**config.mk**
```make
export PLATFORM = ihp-sg13g2
export DESIGN_NAME = ai_ex_unit_flat
export DESIGN_NICKNAME = d
export VERILOG_FILES = /design/src/rtl/ai_pkg.sv /design/src/rtl/ai_ex_unit_if.sv /design/src/rtl/ai_lane_mac.sv /design/src/rtl/ai_ex_unit.sv /design/src/flat_wrapper.sv
export SDC_FILE = /design/constraint.sdc
export NUM_CORES = 1
export LEC_CHECK = 0
export BUFFER_PORTS_ARGS = -buffer_cell sg13g2_buf_2
export CORE_MARGIN = 24
export CORE_UTILIZATION = 25
export DETAILED_ROUTE_END_ITERATION = 16
export PLACE_DENSITY = 0.41
export SETUP_SLACK_MARGIN = 0.2
export SKIP_LAST_GASP = 1
export SYNTH_ARGS = -nofsm -noshare
export SYNTH_HDL_FRONTEND = slang
export SYNTH_SLANG_ARGS = --single-unit
```
**constraint.sdc**
```tcl
create_clock -name clk -period 6.9 [get_ports clk]
set_input_delay 1.035 -clock clk [delete_from_list [all_inputs] [get_ports clk]]
set_output_delay 1.035 -clock clk [all_outputs]
set_load 0.01 [all_outputs]
```
**src/rtl/ai_pkg.sv**
```systemverilog
// rtl/ai_pkg.sv - shared opcodes, state encoding and constants for the AI execute unit
package ai_pkg;

   localparam int LANES = 4;

   localparam logic [2:0] AI_MAC     = 3'b000;
   localparam logic [2:0] AI_DOT     = 3'b001;
   localparam logic [2:0] AI_ACC_WR  = 3'b010;
   localparam logic [2:0] AI_ACC_RD  = 3'b011;
   localparam logic [2:0] AI_ACC_CLR = 3'b100;
   localparam logic [2:0] AI_QNT     = 3'b101;

   localparam logic signed [31:0] INT8_MIN = -32'sd128;
   localparam logic signed [31:0] INT8_MAX = 32'sd127;

   typedef enum logic {
      AI_IDLE,
      AI_BUSY
   } ai_state_e;

endpackage

```
**src/rtl/ai_ex_unit_if.sv**
```systemverilog
// rtl/ai_ex_unit_if.sv - ID/EX operand bundle and EX/MEM writeback bundle of ai_ex_unit
interface ai_ex_unit_if;

   logic        flush;
   logic        in_valid;
   logic [2:0]  ai_opcode;
   logic [31:0] rs1_data;
   logic [31:0] rs2_data;
   logic [31:0] imm;
   logic [4:0]  rd;

   logic        stall;
   logic        busy;
   logic        done;
   logic [31:0] result;
   logic [4:0]  rd_out;
   logic        regwrite_out;
   logic        illegal;

   modport master (
      output flush, in_valid, ai_opcode, rs1_data, rs2_data, imm, rd,
      input  stall, busy, done, result, rd_out, regwrite_out, illegal
   );

   modport slave (
      input  flush, in_valid, ai_opcode, rs1_data, rs2_data, imm, rd,
      output stall, busy, done, result, rd_out, regwrite_out, illegal
   );

endinterface

```
**src/rtl/ai_lane_mac.sv**
```systemverilog
// rtl/ai_lane_mac.sv - one int8 lane product added to the partial dot sum, plus the acc update
// Define AI_SATURATE_EN to clamp the acc update to the signed 32-bit range.
module ai_lane_mac (
   input  logic [7:0]  a_i,
   input  logic [7:0]  b_i,
   input  logic [31:0] part_i,
   input  logic [31:0] acc_i,
   output logic [31:0] dot_o,
   output logic [31:0] acc_o
);

   logic signed [15:0] prod;

`ifdef AI_SATURATE_EN
   logic [32:0] wide;

   always_comb begin
      prod  = $signed(a_i) * $signed(b_i);
      dot_o = part_i + {{16{prod[15]}}, prod};
      wide  = {acc_i[31], acc_i} + {dot_o[31], dot_o};
      // Sign bits disagree only when the 32-bit sum overflowed.
      if (wide[32] != wide[31]) begin
         acc_o = wide[32] ? 32'h8000_0000 : 32'h7FFF_FFFF;
      end else begin
         acc_o = wide[31:0];
      end
   end
`else
   always_comb begin
      prod  = $signed(a_i) * $signed(b_i);
      dot_o = part_i + {{16{prod[15]}}, prod};
      acc_o = acc_i + dot_o;
   end
`endif

endmodule

```
**src/rtl/ai_ex_unit.sv**
```systemverilog
// rtl/ai_ex_unit.sv - AI-extension execute stage: accumulator ops and 4-cycle int8 dot product
// Optional macro AI_SATURATE_EN selects saturating accumulation (see ai_lane_mac).
module ai_ex_unit
   import ai_pkg::*;
(
   input  logic        clk,
   input  logic        reset,
   ai_ex_unit_if.slave bus
);

   localparam logic [1:0] LAST_LANE = 2'(LANES - 1);

   ai_state_e   state_q;
   logic [1:0]  lane_cnt_q;
   logic [2:0]  op_q;
   logic [31:0] rs1_q, rs2_q, work_q, acc_q;
   logic [4:0]  rd_q;
   logic        done_q, regwrite_q, illegal_q;
   logic [31:0] result_q;
   logic [4:0]  rd_out_q;

   logic               is_dot_op, accept;
   logic [31:0]        lane_dot, lane_acc, qnt_val;
   logic signed [31:0] qnt_shift;

   assign is_dot_op = (bus.ai_opcode == AI_MAC) || (bus.ai_opcode == AI_DOT);
   assign accept    = (state_q == AI_IDLE) && bus.in_valid && !bus.flush;

   ai_lane_mac u_lane_mac (
      .a_i    (rs1_q[{lane_cnt_q, 3'b000} +: 8]),
      .b_i    (rs2_q[{lane_cnt_q, 3'b000} +: 8]),
      .part_i (work_q),
      .acc_i  (acc_q),
      .dot_o  (lane_dot),
      .acc_o  (lane_acc)
   );

   always_comb begin
      qnt_shift = $signed(acc_q) >>> bus.imm[4:0];
      if (qnt_shift > INT8_MAX) begin
         qnt_val = INT8_MAX;
      end else if (qnt_shift < INT8_MIN) begin
         qnt_val = INT8_MIN;
      end else begin
         qnt_val = qnt_shift;
      end
   end

   always_ff @(posedge clk or negedge reset) begin
      if (!reset) begin
         state_q    <= AI_IDLE;
         lane_cnt_q <= '0;
         op_q       <= '0;
         rs1_q      <= '0;
         rs2_q      <= '0;
         work_q     <= '0;
         acc_q      <= '0;
         rd_q       <= '0;
         done_q     <= 1'b0;
         regwrite_q <= 1'b0;
         illegal_q  <= 1'b0;
         result_q   <= '0;
         rd_out_q   <= '0;
      end else begin
         done_q     <= 1'b0;
         regwrite_q <= 1'b0;
         illegal_q  <= 1'b0;
         case (state_q)
            AI_IDLE: begin
               if (accept) begin
                  if (is_dot_op) begin
                     state_q    <= AI_BUSY;
                     op_q       <= bus.ai_opcode;
                     rs1_q      <= bus.rs1_data;
                     rs2_q      <= bus.rs2_data;
                     rd_q       <= bus.rd;
                     work_q     <= '0;
                     lane_cnt_q <= '0;
                  end else begin
                     rd_out_q <= bus.rd;
                     case (bus.ai_opcode)
                        AI_ACC_WR: begin
                           acc_q  <= bus.rs1_data;
                           done_q <= 1'b1;
                        end
                        AI_ACC_RD: begin
                           result_q   <= acc_q;
                           done_q     <= 1'b1;
                           regwrite_q <= 1'b1;
                        end
                        AI_ACC_CLR: begin
                           acc_q      <= '0;
                           result_q   <= '0;
                           done_q     <= 1'b1;
                           regwrite_q <= 1'b1;
                        end
                        AI_QNT: begin
                           result_q   <= qnt_val;
                           done_q     <= 1'b1;
                           regwrite_q <= 1'b1;
                        end
                        default: illegal_q <= 1'b1;
                     endcase
                  end
               end
            end
            AI_BUSY: begin
               if (bus.flush) begin
                  state_q <= AI_IDLE;
               end else begin
                  work_q     <= lane_dot;
                  lane_cnt_q <= lane_cnt_q + 2'd1;
                  // acc only moves when the whole dot product is in.
                  if (lane_cnt_q == LAST_LANE) begin
                     state_q    <= AI_IDLE;
                     done_q     <= 1'b1;
                     regwrite_q <= 1'b1;
                     rd_out_q   <= rd_q;
                     if (op_q == AI_MAC) begin
                        acc_q    <= lane_acc;
                        result_q <= lane_acc;
                     end else begin
                        result_q <= lane_dot;
                     end
                  end
               end
            end
            default: state_q <= AI_IDLE;
         endcase
      end
   end

   assign bus.stall = reset &&
                      (((state_q == AI_IDLE) && bus.in_valid && is_dot_op && !bus.flush) ||
                       ((state_q == AI_BUSY) && (lane_cnt_q != LAST_LANE)));
   assign bus.busy         = (state_q == AI_BUSY);
   assign bus.done         = done_q;
   assign bus.result       = result_q;
   assign bus.rd_out       = rd_out_q;
   assign bus.regwrite_out = regwrite_q;
   assign bus.illegal      = illegal_q;

endmodule
```
**src/flat_wrapper.sv**
```systemverilog
// flat-port wrapper written by rule: the top's interface ports become plain ports
module ai_ex_unit_flat import ai_pkg::*;
  (clk, reset, bus_flush, bus_in_valid, bus_ai_opcode, bus_rs1_data, bus_rs2_data, bus_imm, bus_rd, bus_stall, bus_busy, bus_done, bus_result, bus_rd_out, bus_regwrite_out, bus_illegal);
  ai_ex_unit_if bus_i ();
  input  logic clk;
  input  logic reset;
  input wire logic [$bits(bus_i.flush)-1:0] bus_flush;
  input wire logic [$bits(bus_i.in_valid)-1:0] bus_in_valid;
  input wire logic [$bits(bus_i.ai_opcode)-1:0] bus_ai_opcode;
  input wire logic [$bits(bus_i.rs1_data)-1:0] bus_rs1_data;
  input wire logic [$bits(bus_i.rs2_data)-1:0] bus_rs2_data;
  input wire logic [$bits(bus_i.imm)-1:0] bus_imm;
  input wire logic [$bits(bus_i.rd)-1:0] bus_rd;
  output wire logic [$bits(bus_i.stall)-1:0] bus_stall;
  output wire logic [$bits(bus_i.busy)-1:0] bus_busy;
  output wire logic [$bits(bus_i.done)-1:0] bus_done;
  output wire logic [$bits(bus_i.result)-1:0] bus_result;
  output wire logic [$bits(bus_i.rd_out)-1:0] bus_rd_out;
  output wire logic [$bits(bus_i.regwrite_out)-1:0] bus_regwrite_out;
  output wire logic [$bits(bus_i.illegal)-1:0] bus_illegal;
  assign bus_i.flush = bus_flush;
  assign bus_i.in_valid = bus_in_valid;
  assign bus_i.ai_opcode = bus_ai_opcode;
  assign bus_i.rs1_data = bus_rs1_data;
  assign bus_i.rs2_data = bus_rs2_data;
  assign bus_i.imm = bus_imm;
  assign bus_i.rd = bus_rd;
  assign bus_stall = bus_i.stall;
  assign bus_busy = bus_i.busy;
  assign bus_done = bus_i.done;
  assign bus_result = bus_i.result;
  assign bus_rd_out = bus_i.rd_out;
  assign bus_regwrite_out = bus_i.regwrite_out;
  assign bus_illegal = bus_i.illegal;
  ai_ex_unit u_core (.clk(clk), .reset(reset), .bus(bus_i));
endmodule
```
# Word level (Yosys, flattened, before mapping)
# Cells that the tools add are included.
word_totals:
  reg_bits: 179
  inputBits: 108
  output_inout_bits: 42
  word_cells: 104
classes:
  n_addsub: 3
  mul: 1
  n_lt_le_gt_ge: 2
  n_eq_ne: 15
  shifts: 3
  muxes: 48
  bitwise: 1
  reduce_logical: 18
ops:
  columns: ["operator", "count"]
  rows:
  - ["$mux W32", 15]
  - ["$pmux W32 S2", 4]
  - ["$pmux W32 S3", 1]
  - ["$add A32 B32 Y32", 2]
  - ["$shiftx A32 B6 Y8", 2]
  - ["$gt A32 B8 Y1 const B", 1]
  - ["$lt A32 B8 Y1 const B", 1]
  - ["$sshr A32 B5 Y32", 1]
  - ["$mux W5", 4]
  - ["$mul A8 B8 Y16", 1]
  - ["$mux W1", 16]
  - ["$ne A2 B2 Y1 const B", 5]
  - ["$pmux W5 S2", 1]
  - ["$eq A3 B2 Y1 const B", 2]
  - ["$eq A3 B3 Y1 const B", 2]
  - ["$logic_and A1 B1 Y1", 6]
  - ["$logic_not A3 Y1", 2]
  - ["$mux W2", 3]
  - ["$pmux W1 S2", 3]
  - ["$reduce_and A3 Y1", 2]
  - ["$reduce_and A6 Y1", 1]
  - ["$reduce_and A5 Y1", 1]
  - ["$ne A2 B1 Y1 const B", 2]
  - ["$ne A4 B4 Y1 const B", 1]
  - ["other kinds (11)", 12]

# Depth between registers and ports, before layout
# Gate-level depths: netlist (run 1).
logic_depth:
  word_depth: 8
  ltp_mapped: 50
  depth_no_buf: 34

# Hierarchy
# Synthesis (run 1) repeated with hierarchy kept, for this count alone.
hier_totals:
  hier_cells: 2234
  area_unflattened_um2: 32017.7
modules_own_cells:
  columns: ["module", "instances", "cells_per_inst", "area_per_inst_um2", "seq_area_each_um2"]
  rows:
  - ["ai_ex_unit", 1, 1032, 19764.6, 8769.0]
  - ["ai_lane_mac", 1, 1202, 12253.1, 0.0]

# Worst setup path before layout (run 1)
# OpenSTA, ideal clock, no wires.
synth_path:
  kind: "flip-flop to flip-flop"
  startpoint: "register u_core.lane_cnt_q[0]"
  endpoint: "register u_core.result_q[31], in the netlist u_core.bus.result[31]"
  setup_time_ns: 0.124
  arrival_time_ns: 5.535
  required_ns: 6.776
  setup_slack_ns: 1.241
  path_stages_with_launch: 47
  path_buffers: 13
  synth_period_minus_slack_ns: 5.659
  path_cell_list: "dfrbpq_1 buf_16 buf_16 mux4_1 buf_8 buf_8 nand4_1 a21oi_2 xnor2_1 xor2_1 xnor2_1 a221oi_1 buf_4 a221oi_1 nor3_1 a221oi_1 buf_8 a221oi_1 [11 not listed] a221oi_1 a221oi_1 or2_1 buf_8 a221oi_1 buf_4 nor4_2 nor4_2 and3_1 buf_4 o21ai_1 nand2_2 a221oi_1 buf_2 nor3_1 o21ai_1 xor2_1 a21oi_1"
synth_via:
  elab_chain_cells: 8
  word_cells_on_any_way: 12
  cone_classes: "2 x add/sub; 1 x mul; 2 x eq/ne; 2 x shift; 4 x mux; 1 x reduce/logical"
synth_lines:
  columns: ["item", "line_no", "text"]
  rows:
  - ["start: declaration", "ai_ex_unit.sv:14", "logic [1:0] lane_cnt_q;"]
  - ["start signal: assignment", "ai_ex_unit.sv:112", "lane_cnt_q <= lane_cnt_q + 2'd1;"]
  - ["$shiftx A32 B6 Y8 (on tied branches)", "ai_ex_unit.sv:30, ai_ex_unit.sv:31", null]
  - ["$mul A8 B8 Y16", "ai_lane_mac.sv:30", "prod = $signed(a_i) * $signed(b_i);"]
  - ["$add A32 B32 Y32", "ai_lane_mac.sv:31", "dot_o = part_i + {{16{prod[15]}}, prod};"]
  - ["$add A32 B32 Y32", "ai_lane_mac.sv:32", "acc_o = acc_i + dot_o;"]
  - ["$mux W32", "ai_ex_unit.sv:119", "if (op_q == AI_MAC) begin"]
  - ["$mux W32", "ai_ex_unit.sv:114", "if (lane_cnt_q == LAST_LANE) begin"]
  - ["$mux W32", "ai_ex_unit.sv:108", "if (bus.flush) begin"]
  - ["$pmux W32 S2", "ai_ex_unit.sv:68", "case (state_q)"]
  - ["end signal: assignment", "ai_ex_unit.sv:87", "result_q <= acc_q;"]
  - ["end signal: assignment", "ai_ex_unit.sv:121", "result_q <= lane_acc;"]
  - ["end signal: assignment", "ai_ex_unit.sv:123", "result_q <= lane_dot;"]
  - ["end: declaration", "ai_ex_unit.sv:19", "logic [31:0] result_q;"]
# Parallel ways exist; a longest one is shown, timed or not. The select of a mux whose other input is x is not followed.
# A chain may end at the register's enable or synchronous reset.

# Worst setup path in the final report (run 1)
layout_path:
  startpoint: "register u_core.lane_cnt_q[0]"
  endpoint: "register u_core.work_q[16]"
layout_via:
  elab_chain_cells: 5
  word_cells_on_any_way: 6
  cone_classes: "1 x add/sub; 1 x mul; 2 x shift; 2 x mux"
layout_lines:
  columns: ["item", "line_no", "text"]
  rows:
  - ["$shiftx A32 B6 Y8 (on tied branches)", "ai_ex_unit.sv:30, ai_ex_unit.sv:31", null]
  - ["$mul A8 B8 Y16 (*)", "ai_lane_mac.sv:30", null]
  - ["$add A32 B32 Y32 (*)", "ai_lane_mac.sv:31", null]
  - ["$mux W32 (*)", "ai_ex_unit.sv:108", null]
  - ["$pmux W32 S2 (*)", "ai_ex_unit.sv:68", null]
  - ["end signal: assignment", "ai_ex_unit.sv:111", "work_q <= lane_dot;"]
  - ["end: declaration", "ai_ex_unit.sv:16", "logic [31:0] rs1_q, rs2_q, work_q, acc_q;"]
# Every way passes the cells marked *; elsewhere a longest branch is shown, timed or not. The select of a mux whose other input is x is not followed.

==> metrics, run 1 <==
Congestion Overflow GR 0; CP max stage cell mux4_1; Hold Path Class reg2reg; max cap viols 0; H-tree depth 5; register area share after synthesis 0.259; RSZ-0062 raised after global routing true; clock-pin slew on the worst setup and hold paths 20 ps; Final Hold Vio Count 0; CP Launch Point u_core.lane_cnt_q[0]; Setup Crit Path Kind reg2reg; first-pass GRT wire length 131000 microns; Final Max Slew Viols 0; most frequent CP cell buf_1; CP required 7080 ps; Max Clock Skew 32.8 ps; Port Buffer Count 122; initial antenna violation count 0; Well Taps 0; worst skew pair latency 330 ps; status finished with violations; total track usage 0.0648; Initial Util 0.254; routed vias 18700; Most used DFF post-synth dfrbpq_1; Worst slew margin 0.764; DRC 0; r2r endpoint u_core.work_q[16]; worst-margin pin slew 592 ps; Hold Buf Count CTS 0; final WL 88900 microns; Reg2Reg Depth 64; crit path DAT 6600 ps; FILL cells 9209; Core Region 133000 sq um; area share of the largest cell type after synthesis 0.259; vias in the first global route 18400; Yosys reg bits 179; HPWL after DPL 70800 microns; Metal2 wire length 45400 microns; Antenna Cells 0; DR WL/cell 30.6 microns; CP Max Fanout 8; drt first pass iters 5; P&R area growth vs syn 14.2%; reg2reg start u_core.lane_cnt_q[0]; setup TNS 0 ps; # rows 96; Synth Warn # 1; critical path capture point type register; r2r setup slk 480 ps; vias per cell 6.43; largest net degree at the start of global routing 17; die area 173000 sq um; post-route ant nets 0; commonest non-fill, non-tap cell in the layout buf_1; commonest non-fill, non-tap cells in the layout buf_1 (426), nand2_1 (270), o21ai_1 (246); pins over their fanout limit 1; share of layout cells above drive strength 1 0.112; synth top area cells dfrbpq_1 (26%), mux2_1 (9.0%), xnor2_1 (7.8%); final setup vio count 0; CTS root buffer buf_16; CTS tree done; failing checks max-fanout violations; Synth cell types 39; final net count 3000; GP Congestion 0.514; Metal4 WL post-DR 2450 microns; Period Utilization, post-route 0.930; max incr delay on CP 310 ps; Max Buffers Root-to-Sink 3; crit path time final 6420 ps; Mapped Nets 2627; Mapped Area 33800 sq um; Die Y 416 microns; Top-Level Pins 150; Metal3 WL post-DR 40900 microns; cell taking the most area after synthesis dfrbpq_1; crit start category register; CTS buffer count 49; syn avg cell area 13.4 sq um; Die X 416 microns; end point of the critical path u_core.work_q[16]; DRT iter0 DRCs 1014; Max Freq 156 MHz; TritonCTS Sinks 179; Mapped Cells 2519
==> worst max-delay path, delay by kind of cell (launching register included) <==
family                    cells  cell delay (ps)
xor gates and xnor gates      4              750
AOI/OAI and AO/OA            10             1050
and+or+nand+nor               7              680
DFF                           1              240
muxes                         1              310
buffers and inverters        42             3260
==> worst min-delay path by stage <==
stage / from / depth (start not counted) / slack, ps / endpoint
finish: u_core.bus.result[8] / 2 / 280 / u_core.bus.result[8]
global route: u_core.op_q[1] / 1 / 290 / u_core.op_q[1]
CTS: u_core.bus.result[24] / 2 / 280 / u_core.bus.result[24]
detailed placement: u_core.bus.result[24] / 2 / 280 / u_core.bus.result[24]
global placement: u_core.bus.result[26] / 2 / 270 / u_core.bus.result[26]
floorplan: u_core.op_q[1] / 1 / 260 / u_core.op_q[1]
==> cell type report <==
class	instances	area, sq um	share of cell area
Multi-Input combinational cell	1946	21700	0.562
Sequential cell	179	8770	0.227
Inverter	86	481	0.0124
Timing Repair Buffer	630	5380	0.139
Clock inverter	13	70.8	0.00183
Clock buffer	49	2220	0.0575
==> synthesized netlist by cell type, drive strengths merged, types with 34 or more instances <==
cell / instances
nor2: 158
nor3: 81
nor4: 34
a21o: 68
nand2b: 40
nand3: 103
a221oi: 48
and2: 73
o21ai: 246
dfrbpq: 179
a21oi: 203
xor2: 54
nand2: 283
inv: 86
xnor2: 182
mux2: 167
buf: 307
a22oi: 46
==> repair_timing <==
action                                  in CTS  in global routing
setup buffers                               21                180
endpoints found under the setup margin       7                 15
gates resized for setup                      4                 98
pin swaps                                   10                109
==> per-layer routing <==
metal	part of all wire	global-route usage	up-vias
Metal1	-	-	9557
Metal2	0.51	0.152	8656
Metal5	0.00055	0	-
Metal3	0.46	0.110	442
Metal4	0.028	0.000508	2
==> per-stage QoR <==
stage	util	instances	worst slack (ps)	hold WS, ps	area, sq um
after floorplan	-	2519	1240	263	33800
after global placement	0.256	2640	87.1	272	34200
after detailed placement	0.256	2640	25.7	275	34200
after CTS	0.275	2723	203	283	36700
after global routing	0.290	2903	-109	293	38600
final	0.290	2903	480	278	38600
==> state kept, by name, summed over array words and instances, names as in the netlist <==
name	cells
u_core.bus.rd_out	5
u_core.lane_cnt_q	2
u_core.rs2_q	32
u_core.bus.illegal	1
u_core.bus.regwrite_out	1
u_core.bus.done	1
u_core.rd_q	5
u_core.bus.result	32
u_core.acc_q	32
u_core.work_q	32
u_core.rs1_q	32
u_core.bus.busy	1
u_core.op_q	3
==> kinds of logic (layout without fill, tap and decap cells) <==
group,count (synthesis),count (layout),share of synthesized area
flops,179,179,0.259
xor+xnor,236,236,0.101
mux,193,193,0.119
compound gates,611,611,0.183
simple gates,906,906,0.232
buf+inv,394,778,0.106
Power of run 1 is not shown: default switching activity piles up to over one toggle a cycle in this logic, so the estimate is an artifact.
==> run 2: changes to the inputs <==
--- a/config.mk
+++ b/config.mk
@@ -5,11 +5,11 @@
 export SDC_FILE = /design/constraint.sdc
 export NUM_CORES = 1
 export LEC_CHECK = 0
-export BUFFER_PORTS_ARGS = -buffer_cell sg13g2_buf_2
 export CORE_MARGIN = 24
 export CORE_UTILIZATION = 25
 export DETAILED_ROUTE_END_ITERATION = 16
-export PLACE_DENSITY = 0.41
+export DONT_BUFFER_PORTS = 1
+export PLACE_DENSITY = 0.4
 export SETUP_SLACK_MARGIN = 0.2
 export SKIP_LAST_GASP = 1
 export SYNTH_ARGS = -nofsm -noshare
==> metrics, run 2 (same netlist as run 1, synthesis figures left out) <==
dpl cell area 32800 sq um (-4.0%); Final Hold Vio Count 0 (unchanged); drt first pass iters 5 (unchanged); HPWL after DPL 68900 microns (-2.8%); Hold Buf Count CTS 0 (unchanged); vias per cell 6.59 (+2.5%); GP Congestion 0.511 (-0.55%); crit start category register; Worst slew margin 0.802 (+0.0375); Port Buffer Count 0 (-100%); final net count 2839 (-5.4%); Hold Path Class reg2reg; commonest non-fill, non-tap cells in the layout buf_1 (385), nand2_1 (270), o21ai_1 (246); first-pass GRT wire length 130000 microns (-0.88%); max incr delay on CP 310 ps (about the same); FILL cells 9187 (-0.24%); TritonCTS Sinks 179 (unchanged); CTS buffer count 49 (unchanged); register area 8770 sq um (about the same); multi-input combinational cell area 21800 sq um (+0.50%); largest net degree at the start of global routing 181 (+164); H-tree depth 5 (unchanged); CTS root buffer buf_16; Max Buffers Root-to-Sink 3 (unchanged); Final Max Slew Viols 0 (unchanged); Congestion Overflow GR 0 (unchanged); Setup Crit Path Kind reg2reg; crit path time final 6370 ps (-51.8 ps); Top-Level Pins 150 (unchanged); Metal3 WL post-DR 41000 microns (+0.16%); CP Max Fanout 8 (unchanged); routed vias 18100 (-3.2%); Initial Util 0.254 (unchanged); status finished with violations; RSZ-0062 raised after global routing true; final WL 88900 microns (about the same); Core Region 133000 sq um (unchanged); Max Freq 157 MHz (+0.81%); share of layout cells above drive strength 1 0.0817 (-0.0306); DRT iter0 DRCs 1030 (+1.6%); Die X 416 microns (unchanged); critical path capture point type register; commonest non-fill, non-tap cell in the layout buf_1; die area 173000 sq um (unchanged); Die Y 416 microns (unchanged); Metal2 wire length 45500 microns (+0.19%); CTS tree done; min-delay src u_core.op_q[1]; max cap viols 0 (unchanged); reg2reg start u_core.lane_cnt_q[0]; worst-margin pin slew 498 ps (-94.1 ps); initial antenna violation count 0 (unchanged); crit path DAT 6540 ps (-60 ps); pins over their fanout limit 1 (unchanged); failing checks max-fanout violations; vias in the first global route 17600 (-4.2%); clock-pin slew on the worst setup and hold paths 20 ps (about the same); setup TNS 0 ps (unchanged); WHS 287 ps (+9.22 ps); DR WL/cell 32.4 microns (+5.8%); # rows 96 (unchanged); worst skew pair latency 310 ps (-20 ps); DRC 0 (unchanged); most frequent CP cell buf_2; CP required 7070 ps (about the same); Well Taps 0 (unchanged); Metal4 WL post-DR 2260 microns (-7.6%); Period Utilization, post-route 0.923 (-0.00751); Max Clock Skew 23.1 ps (-9.62 ps); Antenna Cells 0 (unchanged); CP Launch Point u_core.lane_cnt_q[0]; Post-Layout Inst Area 37400 sq um (-3.2%); fin util 0.280 (-0.00940); total track usage 0.0641 (-0.000719); final setup vio count 0 (unchanged); post-route ant nets 0 (unchanged); P&R area growth vs syn 10.5%; CP max stage cell mux4_1
-- run 2: worst max-delay path: cells and delay by family (launching register included) --
| family | cells | cell delay (ps) |
|---|---|---|
| AO/OA/AOI/OAI | 16 | 2280 |
| AND/OR/NAND/NOR | 5 | 550 |
| multiplexers | 1 | 310 |
| buffers and inverters | 15 | 1740 |
| flip-flops | 1 | 210 |
| XOR/XNOR | 8 | 1140 |
-- run 2: per-stage QoR --
| step | instances | setup slack (ps) |
|---|---|---|
| 3_5_place_dp | 2480 | 6.77 |
| 4_1_cts | 2565 | 201 |
| 5_1_grt | 2742 | -88.2 |
| 6_report | 2742 | 531 |
| 2_1_floorplan | 2519 | 1240 |
| 3_3_place_gp | 2480 | 62.2 |
-- run 2: final cells by class --
| class | instances | area share |
|---|---|---|
| Multi-Input combinational cell | 1946 | 0.584 |
| Inverter | 86 | 0.0128 |
| Clock inverter | 13 | 0.00189 |
| Clock buffer | 49 | 0.0595 |
| Sequential cell | 179 | 0.235 |
| Timing Repair Buffer | 469 | 0.107 |
-- run 2: timing repair --
item / 4_1_cts / 5_1_grt
pin swaps: 10 / 137
gates resized for setup: 4 / 104
setup buffers: 23 / 177
endpoints found under the setup margin: 7 / 21
-- run 2: final timing paths --
path / to / slack [ps] / cells past startpoint
max in group asynchronous: u_core.rs2_q[31] / 5700 / 0
min in group asynchronous: u_core.bus.result[16] / 850 / 0
setup / recovery: u_core.bus.result[31] / 530 / 45
hold reg to reg: u_core.op_q[1] / 290 / 1
hold / removal: u_core.op_q[1] / 290 / 1
setup reg to reg: u_core.bus.result[31] / 530 / 45
-- run 2: per-layer routing --
layer / GRT usage / part of all wire / vias to the layer above
Metal1: - / - / 9226
Metal5: 0 / 0.00069 / -
Metal2: 0.151 / 0.51 / 8472
Metal4: 0.000823 / 0.025 / 2
Metal3: 0.108 / 0.46 / 363
Power of run 2 is left out for the same reason.
==> run 3: changes to the inputs <==
--- a/config.mk
+++ b/config.mk
@@ -5,11 +5,13 @@
 export SDC_FILE = /design/constraint.sdc
 export NUM_CORES = 1
 export LEC_CHECK = 0
+export CELL_PAD_IN_SITES_DETAIL_PLACEMENT = 2
+export CELL_PAD_IN_SITES_GLOBAL_PLACEMENT = 2
 export CORE_MARGIN = 24
-export CORE_UTILIZATION = 25
+export CORE_UTILIZATION = 42
 export DETAILED_ROUTE_END_ITERATION = 16
 export DONT_BUFFER_PORTS = 1
-export PLACE_DENSITY = 0.4
+export PLACE_DENSITY = 0.85
 export SETUP_SLACK_MARGIN = 0.2
 export SKIP_LAST_GASP = 1
 export SYNTH_ARGS = -nofsm -noshare
==> metrics, run 3 (same netlist as run 1, synthesis figures left out) <==
RSZ-0062 raised after global routing true; Hold Path Class reg2reg; crit path time final 7710 ps (+1340 ps); r2r endpoint u_core.acc_q[31]; min-delay src u_core.op_q[1]; status finished with violations; largest net degree at the start of global routing 181 (unchanged); commonest non-fill, non-tap cells in the layout buf_1 (367), nand2_1 (268), o21ai_1 (246); delay-heaviest family, CP compound AO/OA/AOI/OAI gates; CTS buffer count 49 (unchanged); Congestion Overflow GR 0 (unchanged); Port Buffer Count 0 (unchanged); total track usage 0.129 (+0.0653); commonest non-fill, non-tap cell in the layout buf_1; max cap viols 0 (unchanged); vias in the first global route 20300 (+15%); Max Clock Skew 43.8 ps (+20.7 ps); CP required 7050 ps (-20 ps); final WL 135000 microns (+52%); Final Max Slew Viols 0 (unchanged); Metal2 wire length 64400 microns (+41%); Endpoint, Worst Hold u_core.op_q[1]; Max Buffers Root-to-Sink 3 (unchanged); Well Taps 0 (unchanged); TritonCTS Sinks 179 (unchanged); failing checks max-fanout violations, negative setup slack; drt first pass iters 7 (+2); final setup vio count 13 (+13); Worst slew margin 0.770 (-0.0314); Reg2Reg Depth 45 (unchanged); Hold Path Depth 1 (unchanged); Initial Util 0.426 (+0.173); Die Y 332 microns (-20%); Antenna Cells 0 (unchanged); worst-margin pin slew 576 ps (+78.8 ps); worst skew pair latency 330 ps (+20 ps); H-tree depth 5 (unchanged); Setup Crit Path Kind reg2reg; DRT iter0 DRCs 2285 (+120%); crit start category register; Hold Buf Count CTS 0 (unchanged); first-pass GRT wire length 165000 microns (+28%); Metal3 WL post-DR 50100 microns (+22%); reg2reg start u_core.lane_cnt_q[0]; post-route ant nets 0 (unchanged); GP Congestion 0.525 (+2.8%); # rows 74 (-23%); Top-Level Pins 150 (unchanged); crit path DAT 7860 ps (+1320 ps); CTS tree done; share of layout cells above drive strength 1 0.0909 (+0.00918); r2r setup slk -810 ps (-1340 ps); CTS root buffer buf_16; Buf/Inv on CP 12 (-3); max incr delay on CP 300 ps (about the same); pins over their fanout limit 1 (unchanged); CP max stage cell mux4_1; Max Freq 130 MHz (-17%); DRC 0 (unchanged); DR WL/cell 49.2 microns (+52%); critical path capture point type register; die area 110000 sq um (-36%); Metal4 WL post-DR 19800 microns (+780%); HPWL after DPL 72600 microns (+5.4%); Die X 332 microns (-20%); clock-pin slew on the worst setup and hold paths 20 ps (about the same); Core Region 79400 sq um (-41%); WHS 285 ps (-1.87 ps); Final Hold Vio Count 0 (unchanged); Period Utilization, post-route 1.12 (+0.194); P&R area growth vs syn 10.5% (about the same); final net count 2837 (-0.070%); Setup WS post-layout -807 ps (-1340 ps); routed vias 22400 (+24%); vias per cell 8.18 (+24%); CP Max Fanout 7 (-1); initial antenna violation count 0 (unchanged)
[run 3: changes by cell type in the layout (fill, tap and decap cells not counted), sizes merged]
cell	delta
buf	-2
[run 3: routing by layer]
layer / share of wire / GRT usage / up-vias
Metal1: - / - / 9236
Metal2: 0.48 / 0.331 / 11400
Metal3: 0.37 / 0.177 / 1741
Metal4: 0.15 / 0.0289 / 42
Metal5: 0.0028 / 0.000492 / -
[run 3: what timing repair did]
action,CTS,global route
pin swaps,51,119
setup buffers,92,141
resized for setup,30,95
endpoints found under the setup margin,20,26
[run 3: metrics by stage]
step / worst slack [ps] / TNS (ps) / util / cells / instance area [sq um]
final: -807 / -5260 / 0.471 / 2740 / 37400
after global routing: -1070 / -10180 / 0.471 / 2740 / 37400
after CTS: 200 / 0 / 0.450 / 2599 / 35700
after detailed placement: -581 / -3580 / 0.410 / 2445 / 32600
after global placement: -116 / -439 / 0.410 / 2445 / 32600
after floorplan: 1240 / 0 / - / 2519 / 33800
[run 3: cell type report]
cell class	count	area, sq um
fillers	5192	42000
multi-input cells	1946	21800
flip-flops and latches	179	8770
repair buffers	467	4010
clock buffers	49	2220
inverters	86	486
clock inverters	13	70.8
[run 3: how the worst max path moves through the flow]
stage / startpoint / end / slack [ps] / depth (start not counted)
CTS: u_core.lane_cnt_q[0] / u_core.acc_q[30] / 200 / 40
finish: u_core.lane_cnt_q[0] / u_core.acc_q[31] / -810 / 45
global placement: u_core.lane_cnt_q[0] / u_core.acc_q[30] / -120 / 39
global route: u_core.lane_cnt_q[0] / u_core.acc_q[31] / -1070 / 44
detailed placement: u_core.lane_cnt_q[0] / u_core.acc_q[30] / -580 / 39
floorplan: u_core.lane_cnt_q[0] / u_core.bus.result[31] / 1240 / 46
Power of run 3 is left out for the same reason.
